<file path="src/rtl/exu_div_issue_ctl.sv">
// Divide issue controller: launches one op to the fixed-latency divider, returns
// its result to writeback, and polices the latency contract.
module exu_div_issue_ctl #(
  parameter int unsigned LATENCY = 34,
  parameter int unsigned TIMEOUT = 63,
  parameter int unsigned TAG_W   = 5
) (
  input  logic             clk,
  input  logic             rst,
  input  logic             req_valid,
  output logic             req_ready,
  input  logic [31:0]      req_dividend,
  input  logic [31:0]      req_divisor,
  input  logic             req_unsign,
  input  logic             req_rem,
  input  logic [TAG_W-1:0] req_tag,
  input  logic             flush_lower,
  output logic             div_valid,
  output logic             div_unsign,
  output logic             div_rem,
  output logic [31:0]      div_dividend,
  output logic [31:0]      div_divisor,
  output logic             div_flush,
  input  logic             div_stall,
  input  logic             div_finish,
  input  logic [31:0]      div_result,
  output logic             wb_valid,
  input  logic             wb_ready,
  output logic [31:0]      wb_data,
  output logic [TAG_W-1:0] wb_tag,
  output logic             busy,
  output logic             lat_err
);

  localparam int unsigned CNT_W = 6;
  localparam logic [CNT_W-1:0] CNT_MAX = '1;
  localparam logic [CNT_W-1:0] LAT_C   = CNT_W'(LATENCY);
  localparam logic [CNT_W-1:0] TMO_C   = CNT_W'(TIMEOUT);

  typedef enum logic [1:0] {
    IDLE   = 2'd0,
    LAUNCH = 2'd1,
    WAIT   = 2'd2,
    WB     = 2'd3
  } state_t;

  state_t           state;
  logic [CNT_W-1:0] cnt;
  logic             timeout;

  // Timeout fires in the WAIT cycle whose count hits TIMEOUT with no finish.
  assign timeout   = (state == WAIT) && (cnt >= TMO_C) && !div_finish;

  // Abort must reach the divider in the same cycle as the flush or timeout.
  assign div_flush = (((state == LAUNCH) || (state == WAIT)) && flush_lower) ||
                     (timeout && !flush_lower);

  always_ff @(posedge clk or posedge rst) begin
    if (rst) begin
      state        <= IDLE;
      cnt          <= '0;
      req_ready    <= 1'b1;
      busy         <= 1'b0;
      div_valid    <= 1'b0;
      div_unsign   <= 1'b0;
      div_rem      <= 1'b0;
      div_dividend <= '0;
      div_divisor  <= '0;
      wb_valid     <= 1'b0;
      wb_data      <= '0;
      wb_tag       <= '0;
      lat_err      <= 1'b0;
    end else begin
      div_valid <= 1'b0;
      case (state)
        IDLE: begin
          cnt <= '0;
          if (req_valid && !flush_lower) begin
            div_dividend <= req_dividend;
            div_divisor  <= req_divisor;
            div_unsign   <= req_unsign;
            div_rem      <= req_rem;
            wb_tag       <= req_tag;
            div_valid    <= 1'b1;
            req_ready    <= 1'b0;
            busy         <= 1'b1;
            state        <= LAUNCH;
          end
        end
        LAUNCH: begin
          if (flush_lower) begin
            req_ready <= 1'b1;
            busy      <= 1'b0;
            state     <= IDLE;
          end else begin
            cnt   <= CNT_W'(1);
            state <= WAIT;
          end
        end
        WAIT: begin
          if (flush_lower) begin
            req_ready <= 1'b1;
            busy      <= 1'b0;
            state     <= IDLE;
          end else if (div_finish) begin
            wb_data  <= div_result;
            wb_valid <= 1'b1;
            state    <= WB;
            if (cnt != LAT_C) lat_err <= 1'b1;
          end else if (timeout) begin
            lat_err   <= 1'b1;
            req_ready <= 1'b1;
            busy      <= 1'b0;
            state     <= IDLE;
          end else begin
            // A divider that is not stalling before its finish has broken timing.
            if (!div_stall) lat_err <= 1'b1;
            if (cnt != CNT_MAX) cnt <= cnt + CNT_W'(1);
          end
        end
        WB: begin
          if (wb_ready || flush_lower) begin
            wb_valid  <= 1'b0;
            req_ready <= 1'b1;
            busy      <= 1'b0;
            state     <= IDLE;
          end
        end
        default: state <= IDLE;
      endcase
    end
  end

endmodule

</file>
<file path="config.mk">
export PLATFORM = ihp-sg13g2
export DESIGN_NAME = exu_div_issue_ctl
export DESIGN_NICKNAME = d
export VERILOG_FILES = /design/src/rtl/exu_div_issue_ctl.sv
export SDC_FILE = /design/constraint.sdc
export NUM_CORES = 1
export LEC_CHECK = 0
export ABC_AREA = 1
export BUFFER_PORTS_ARGS = -buffer_cell sg13g2_buf_2
export CAP_MARGIN = 40
export CORE_ASPECT_RATIO = 0.6
export CORE_MARGIN = 25
export CORE_UTILIZATION = 52
export CTS_BUF_LIST = sg13g2_buf_16
export CTS_CLUSTER_SIZE = 8
export DETAILED_ROUTE_END_ITERATION = 10
export PLACE_DENSITY = 0.85
export SYNTH_ARGS = -nofsm -noshare
export SYNTH_HDL_FRONTEND = slang
export SYNTH_SLANG_ARGS = --single-unit
export TNS_END_PERCENT = 5
</file>
<file path="constraint.sdc">
create_clock -name clk -period 5.1 [get_ports clk]
set_input_delay 0.765 -clock clk [delete_from_list [all_inputs] [get_ports clk]]
set_output_delay 0.765 -clock clk [all_outputs]
set_load 0.005 [all_outputs]
</file>
* Word level (Yosys, flattened, before mapping)
Cells that the tools add are included.
** Cells by class
- Equality and inequality tests :: 19
- Reduce and logical (&&, ||, !) cells :: 20
- Bitwise operators :: 1
- Mux-type cells :: 36
- Magnitude comparators :: 1
- Add/subtract/negate cells :: 1
** Operators with widths (count)
- 2-to-1 mux 6 bit :: 5
- 2-to-1 mux 1 bit :: 20
- case mux 6 bit (3 select lines) :: 1
- inequality test 2 bit (second input constant) :: 8
- 2-to-1 mux 2 bit :: 6
- inequality test 6 bit (second input constant) :: 2
- case mux 1 bit (4 select lines) :: 2
- case mux 2 bit (4 select lines) :: 1
- AND reduction 4 bit :: 2
- adder 6 x 1 -> 6 bit (second input constant) :: 1
- >= comparator 6 bit (second input constant) :: 1
- inequality test 3 bit (second input constant) :: 2
- AND reduction 3 bit :: 2
- AND reduction 6 bit :: 1
- logical AND 1 bit :: 5
- AND reduction 5 bit :: 1
- == test 2 bit (second input constant) :: 2
- inequality test 2 x 1 -> 1 bit (second input constant) :: 2
- inequality test 4 bit (second input constant) :: 1
- logical OR 1 bit :: 3
- inequality test 3 x 1 -> 1 bit (second input constant) :: 1
- nonzero test 3 bit :: 1
- == test 2 x 1 -> 1 bit (second input constant) :: 1
- zero test 1 bit :: 2
- other kinds (5) :: 5
** Word-level totals
- Word-level logic and storage cells :: 91
- Register bits after elaboration :: 116
- Output and inout port bits :: 109

* Depth between registers and ports, before layout
Gate-level depths: netlist of run 1.
- Depth in word-level cells :: 7
- Gate-level depth with buffers :: 8
- Gate-level depth less buffers :: 8

* Worst setup path after synthesis of run 1
OpenSTA, ideal clock, no wires.
- Kind :: input port to output port
- From :: input div_finish
- To :: output div_flush
- Cell stages on the path :: 4
- Data arrival time :: 1.043 ns
- Slack :: 3.292 ns
- Data required time :: 4.335 ns
- Cell sequence :: inv_1 -> nand3_1 -> nand2b_1 -> nand2b_1
** Between the ends
- Cells in the longest elaborated chain, start to end :: 4
** Ends and longest elaborated chain
- start, declared :: line 25 : input logic div_finish,
- zero test 1 bit :: line 52 : assign timeout = (state == WAIT) && (cnt >= TMO_C) && !div_finish;
- logical AND 1 bit :: line 52
- logical AND 1 bit :: line 56 : (timeout && !flush_lower);
- logical OR 1 bit :: line 55 : assign div_flush = (((state == LAUNCH) || (state == WAIT)) && flush_lower) ||
- end, declared :: line 23 : output logic div_flush,
Every way passes these cells.

* Final worst setup path of run 1
Same ends and word-level chain as after synthesis.

==> results of run 1 <==
## worst max-delay path, cell delays in order
cell	delay (ns)
buf_2	0.07
inv_1	0.08
nand3_1	0.13
nand2b_1	0.13
nand2b_1	0.05
buf_2	0.08
## per-layer routing
layer   up-vias  GRT usage, %  part of all wire (%)
Metal2     1746          22.0                    50
Metal5        -             0                     0
Metal4        0        0.0979                   1.7
Metal1     1791             -                     -
Metal3       59          16.8                    49
## power groups by stage
stage	Combinational, µW	Clock (µW)	Sequential, µW
final	841	1840	1990
after global placement	812	0	1970
after detailed placement	829	0	1980
after CTS	850	1840	1990
after global routing	913	1900	2030
after floorplan	363	0	1970
## flip-flops by register name (all words and copies together) (netlist names)
| name | count |
|---|---|
| busy | 1 |
| cnt | 6 |
| div_dividend | 32 |
| div_divisor | 32 |
| div_rem | 1 |
| div_unsign | 1 |
| div_valid | 1 |
| lat_err | 1 |
| req_ready | 1 |
| state | 2 |
| wb_data | 32 |
| wb_tag | 5 |
| wb_valid | 1 |
## final cells by class
cell class	count	share of cell area, %
flip-flops and latches	116	44.5
repair buffers	252	17.4
inverters	21	0.952
clock inverters	12	0.511
clock buffers	49	17.4
multi-input cells	171	19.2
## final timing paths
| check | slack, ns | startpoint | depth (start not counted) | end |
|---|---|---|---|---|
| setup / recovery | 3.03 | div_finish | 6 | div_flush |
| hold / removal | 0.29 | busy | 2 | busy |
| setup reg to reg | 3.36 | state[0] | 7 | div_divisor[6] |
| hold reg to reg | 0.29 | busy | 2 | busy |
| max in group asynchronous | 3.33 | rst | 6 | div_dividend[18] |
| min in group asynchronous | 0.85 | rst | 2 | div_divisor[26] |
## metrics by stage
stage / worst slack, ns / util [%]
5_1_grt: 3.01 / 82.6
3_3_place_gp: 2.97 / 67.8
6_report: 3.03 / 82.6
4_1_cts: 3.06 / 82.6
2_1_floorplan: 2.14 / -
3_5_place_dp: 2.90 / 67.8
## cell usage in the layout, fill, tap and decap left out, drive strengths merged
cell type / instances
nor2: 12
a21oi: 4
nand2: 22
dfrbpq: 116
inv: 33
a22oi: 1
mux2: 103
nand3: 7
nand2b: 6
o21ai: 7
nor4: 1
buf: 301
nor3: 8
## cells in the mapped netlist
cell type,n
nor2_2,1
buf_8,3
a21oi_1,4
dfrbpq_1,116
mux2_1,100
buf_4,7
nor4_1,1
nand2_2,3
o21ai_1,7
nand2_1,19
buf_2,1
inv_1,19
nand2b_1,6
nor3_2,1
nor2_1,11
nand3_1,7
mux2_2,3
inv_4,1
nor3_1,7
inv_2,1
a22oi_1,1
## cells by family after synthesis
group,count (synthesis),synth area share (%)
compound gates,12,1.31
buf+inv,32,3.59
flops,116,67.3
mux,103,22.2
simple gates,56,5.57
==> flow_metrics.py, run 1 <==
metrics = {
    "run_status": {
        "outcome": "finished, violations left",
        "failed_checks": "max-fanout violations",
    },
    "sta": {
        "drv_fanout": 1,
        "rsz0062_at_grt": "false",
        "finalSetupViolations": 0,
        "highest_clock_rate_ghz": 0.483,
        "holdWs_ns": 0.286,
        "number_of_failing_hold_endpoints_at_the_final_stage": 0,
        "slew_headroom_pct": 89.4,
        "post-route-period-util_pct": 40.6,
        "final.setup_skew_ns": 0.0101,
        "setup_total_negative_slack_ns": 0,
        "timing.final.max_slew_violations": 0,
        "worstMarginPinSlew_ns": 0.266,
        "final.min_clock_period_ns": 2.07,
    },
    "floorplan": {
        "dieWidth_um": 214,
        "floorplan.rows": 25,
        "die_height_um": 149,
        "core_region_area_mm2": 0.0155,
        "taps": 0,
        "ioPinCount": 219,
        "initial_core_util_pct": 54.6,
        "die-area_mm2": 0.0319,
    },
    "power": {
        "total_power_uw": 4670,
        "combPwrFrac_pct": 18.0,
        "intPower_uw": 3710,
        "leakagePower_uw": 0.324,
        "switchingPower_uw": 964,
        "vdd_ir_drop_max_v": 0.00564,
        "power.sequential.fraction_pct": 42.6,
        "clkPwrFrac_pct": 39.4,
        "switching_share_pct": 20.6,
        "power_density_mw_per_mm2": 366,
    },
    "clocking": {
        "htreeDepth": 5,
        "clock_sinks": 116,
        "worst_skew_pair.late_latency_ns": 0.28,
        "cts_hold_buf": 0,
        "cts_post_setup_buffers_inserted": 0,
        "ctsRootBufferMaster": "buf_16",
        "cts_made_buffers": 49,
        "clock_path_buffers": 3,
        "tritoncts": "built",
        "clock_transition_at_the_registers_of_the_reported_paths_ns": 0.02,
        "cts_resized": 0,
    },
    "grt": {
        "grt_start_max_net_pins": 17,
        "antenna_violations_before_repair": 0,
        "groute.usage.overall_pct": 9.60,
        "vias_in_the_first_global_route": 3967,
        "final_global_route_overflow_total": 0,
        "grt_first_pass_wirelength_mm": 32.8,
    },
    "synthesis": {
        "avg_cell_area_syn_um2": 26.5,
        "yosys.area.top_type": "dfrbpq_1",
        "synthTopCellsByArea": "dfrbpq_1, mux2_1, nand2_1",
        "synth_warnings": 1,
        "postSynthCellCount": 319,
        "synth-seq-cells": 116,
        "synth-seq-area-share_pct": 67.3,
        "synth.cell_area_mm2": 0.00844,
        "yosysUniqueCellTypes": 21,
        "synth_fp_nets": 429,
        "yosysTopAreaCellShare_pct": 67.3,
    },
    "placement": {
        "buffer_ports.inserted": 218,
        "post-dp-hpwl_mm": 17.3,
        "post-place-cells": 560,
        "post_dp_cell_area_mm2": 0.0105,
        "gpl.final_weighted_congestion": 0.622,
    },
    "finish": {
        "layout_cells_excl_fill": 621,
        "layout.area.seq_mm2": 0.00568,
        "fraction_of_layout_cells_with_a_size_suffix_above_1_pct": 44.6,
        "final_area_mm2": 0.0128,
        "layout-area-overhead-vs-synth_pct": 51.3,
        "filler_cell_count": 474,
        "n_antenna_cell": 0,
        "final_nets": 721,
        "multi_input_logic_area_mm2": 0.00245,
    },
    "route": {
        "route.layer.metal2.wl_mm": 11.5,
        "drt.antenna.violating_nets": 0,
        "vias_per_cell": 5.79,
        "initialDrtViolationCount": 226,
        "route.final.wire_length_mm": 23.2,
        "first_pass_iters": 4,
        "routed-wl-metal3_mm": 11.3,
        "post-route-drc-count": 0,
        "metal4_length_um": 390,
        "dr_total_vias": 3596,
        "wl_per_cell_um": 37.4,
    },
    "setup_path": {
        "crit_required_ns": 4.34,
        "timing.critical_path.arrival_ns": 1.31,
        "timing_worst_setup_path_type": "in2out",
        "critPathLaunchType": "primary input",
        "critical_path_fanouts_max": 4,
        "timing.critical_path.to_type": "output pin",
    },
    "run": {
        "timing.max_cap.violations": 0,
    },
    "worst_hold_path": {
        "timing.hold.worst.class": "reg2reg",
    },
}
No activity file was read; power rests on OpenSTA's default activity.
==> run 2: changes to the inputs <==
- ABC_AREA: 1 -> 0
- CORE_UTILIZATION: 52 -> 48
- PLACE_DENSITY: 0.85 -> 0.79
- clock period: 5.1 -> 1.95 ns (I/O delays scaled with it)
==> run 2 against run 1 <==
  * First-iteration DRC count fell by 29%
  * The run still ends with max-fanout violations unresolved
  * Design area grew 0.23%
  * Critical endpoint unchanged
  * Final cell count shrank 1.6%
  * Sequential power grew 110%
  * Synthesized cell count fell by 4.1%
  * Highest routed layer unchanged
  * Power is 120% higher
  * Clock skew fell by 0.0038 ns
  * Worst hold slack got worse by 0.11 ns
  * Combinational power up 31%
  * Critical path depth is the same
  * Area after synthesis decreased by 0.32%
  * Largest cell class unchanged
  * Via count shrank 5.5%
==> flow_metrics.py, run 2 <==
metrics = {
    "sta": {
        "final.setup_skew_ns": 0.00627,
        "drv_fanout": 1,
        "post-route-period-util_pct": 80.6,
        "final.min_clock_period_ns": 1.57,
        "setup_total_negative_slack_ns": 0,
        "timing.final.max_slew_violations": 0,
        "slew_headroom_pct": 89.2,
        "worstMarginPinSlew_ns": 0.272,
        "post-route-worst-setup-slack_ns": 0.378,
        "number_of_failing_hold_endpoints_at_the_final_stage": 0,
        "rsz0062_at_grt": "false",
        "highest_clock_rate_ghz": 0.636,
        "finalSetupViolations": 0,
    },
    "finish": {
        "final_core_utilization_pct": 76.4,
        "mostFrequentLayoutCell": "buf_2",
        "final_nets": 711,
        "largest_registers": "div_dividend (32), div_divisor (32), wb_data (32)",
        "n_antenna_cell": 0,
        "most_frequent_cells_in_the_layout": "buf_2, dfrbpq_1, mux2_1",
        "final_area_mm2": 0.0128,
        "fraction_of_layout_cells_with_a_size_suffix_above_1_pct": 45.0,
        "layout-area-overhead-vs-synth_pct": 52.1,
    },
    "synthesis": {
        "postSynthCellCount": 306,
        "synth.cell_area_mm2": 0.00841,
        "yosysTopAreaCellShare_pct": 67.5,
        "synth_most_common_cell": "dfrbpq_1",
        "yosys.area.top_type": "dfrbpq_1",
        "yosysUniqueCellTypes": 26,
        "synth-seq-cells": 116,
        "synth.top_cells.by_count": "dfrbpq_1, mux2_1, a21oi_1",
        "synth-seq-area-share_pct": 67.5,
        "synth_warnings": 1,
        "synth_ff_type": "dfrbpq_1",
        "avg_cell_area_syn_um2": 27.5,
        "synth_fp_nets": 416,
        "synthTopCellsByArea": "dfrbpq_1, mux2_1, buf_4",
    },
    "setup_path": {
        "critical_path_fanouts_max": 8,
        "timing_worst_setup_path_type": "reg2out",
        "critPathLaunchType": "register",
        "cp_num_buf_inv": 3,
        "path_cells": "buf_1 > nor2b_2 > buf_1 > o21ai_1 > o21ai_1 > buf_2",
        "timing.critical_path.to_type": "output pin",
        "cp_slowest_cell": "dfrbpq_1",
        "worst_path_dominant_cell_family": "buffers and inverters",
        "crit_required_ns": 1.66,
        "max_stage_delay_ns": 0.21,
        "timing.critical_path.arrival_ns": 1.28,
    },
    "run_status": {
        "outcome": "finished, violations left",
        "failed_checks": "max-fanout violations",
    },
    "clocking": {
        "tritoncts": "built",
        "htreeDepth": 5,
        "clock_sinks": 116,
        "cts_resized": 0,
        "worst_skew_pair.late_latency_ns": 0.28,
        "clock_path_buffers": 3,
        "cts_hold_buf": 0,
        "cts_made_buffers": 49,
        "ctsRootBufferMaster": "buf_16",
        "cts_post_setup_buffers_inserted": 0,
        "clock_transition_at_the_registers_of_the_reported_paths_ns": 0.02,
    },
    "route": {
        "initialDrtViolationCount": 161,
        "first_pass_iters": 4,
        "vias_per_cell": 5.56,
        "wl_per_cell_um": 35.4,
        "dr_total_vias": 3398,
        "drt.antenna.violating_nets": 0,
        "route.final.wire_length_mm": 21.6,
        "post-route-drc-count": 0,
    },
    "power": {
        "leakagePower_uw": 0.390,
        "power_density_mw_per_mm2": 790,
        "vdd_ir_drop_max_v": 0.00843,
    },
    "floorplan": {
        "dieWidth_um": 221,
        "die-area_mm2": 0.0337,
        "taps": 0,
        "ioPinCount": 219,
        "initial_core_util_pct": 50.2,
        "floorplan.rows": 26,
        "die_height_um": 153,
        "core_region_area_mm2": 0.0167,
    },
    "placement": {
        "dp_slack_ns": 0.513,
        "post_dp_cell_area_mm2": 0.0105,
        "post-dp-hpwl_mm": 17.1,
        "buffer_ports.inserted": 218,
        "gpl.final_weighted_congestion": 0.611,
    },
    "grt": {
        "antenna_violations_before_repair": 0,
        "grt_start_max_net_pins": 17,
        "vias_in_the_first_global_route": 3985,
        "final_global_route_overflow_total": 0,
        "groute.usage.overall_pct": 8.56,
        "grt_first_pass_wirelength_mm": 31.2,
    },
    "run": {
        "timing.max_cap.violations": 0,
    },
    "worst_hold_path": {
        "timing.hold.worst.class": "in2reg",
    },
}
[run 2: cell types whose count changed in the layout (fill, tap and decap cells not counted), sizes merged, moves of 5 or more]
cell / previous run / this run
a21oi: 4 / 15
buf: 301 / 310
inv: 33 / 22
nand2: 22 / 5
nand3: 7 / 2
nor2: 12 / 3
nor3: 8 / 2
[run 2: area by class of cell]
cell class	count	area (µm²)
clock buffers	49	2220
repair buffers	261	2320
multi-input cells	163	2460
inverters	10	56.2
flip-flops and latches	116	5680
fillers	609	3950
clock inverters	12	65.3
[run 2: through the flow]
step	instances	power [µW]	hold slack, ns
after floorplan	306	4630	0.274
after global placement	550	5300	0.282
after detailed placement	550	5340	0.293
after CTS	611	10200	0.152
after global routing	611	10400	0.167
final	611	10100	0.172
[run 2: final timing paths]
kind,cells after the start,from,slack (ns),endpoint
worst max-delay path,6,state[1],0.38,div_flush
worst min register to register,2,busy,0.30,busy
min in group asynchronous,3,rst,0.38,wb_data[10]
worst max register to register,6,state[1],0.55,div_divisor[2]
max in group asynchronous,5,rst,1.05,wb_data[13]
worst min-delay path,2,flush_lower,0.17,state[0]
[run 2: cell families (layout without fill, tap and decap cells)]
kind of cell / count (synthesis) / count (layout) / share of synthesized area, %
muxes: 104 / 104 / 22.4
AOI/OAI and AO/OA: 27 / 27 / 3.06
and+or+nand+nor: 32 / 32 / 3.71
DFF: 116 / 116 / 67.5
buffers and inverters: 27 / 332 / 3.26
[run 2: report_power, final]
group / total, µW / internal [µW] / switching [µW]
Clock: 4800 / 3650 / 1150
Sequential: 4220 / 4000 / 219
Combinational: 1100 / 670 / 431
[run 2: per-layer routing]
metal,up-vias,track usage (%),wire [µm]
Metal5,-,0,0
Metal4,0,0,193
Metal3,40,15.9,11300
Metal2,1582,18.5,10100
Metal1,1776,-,-
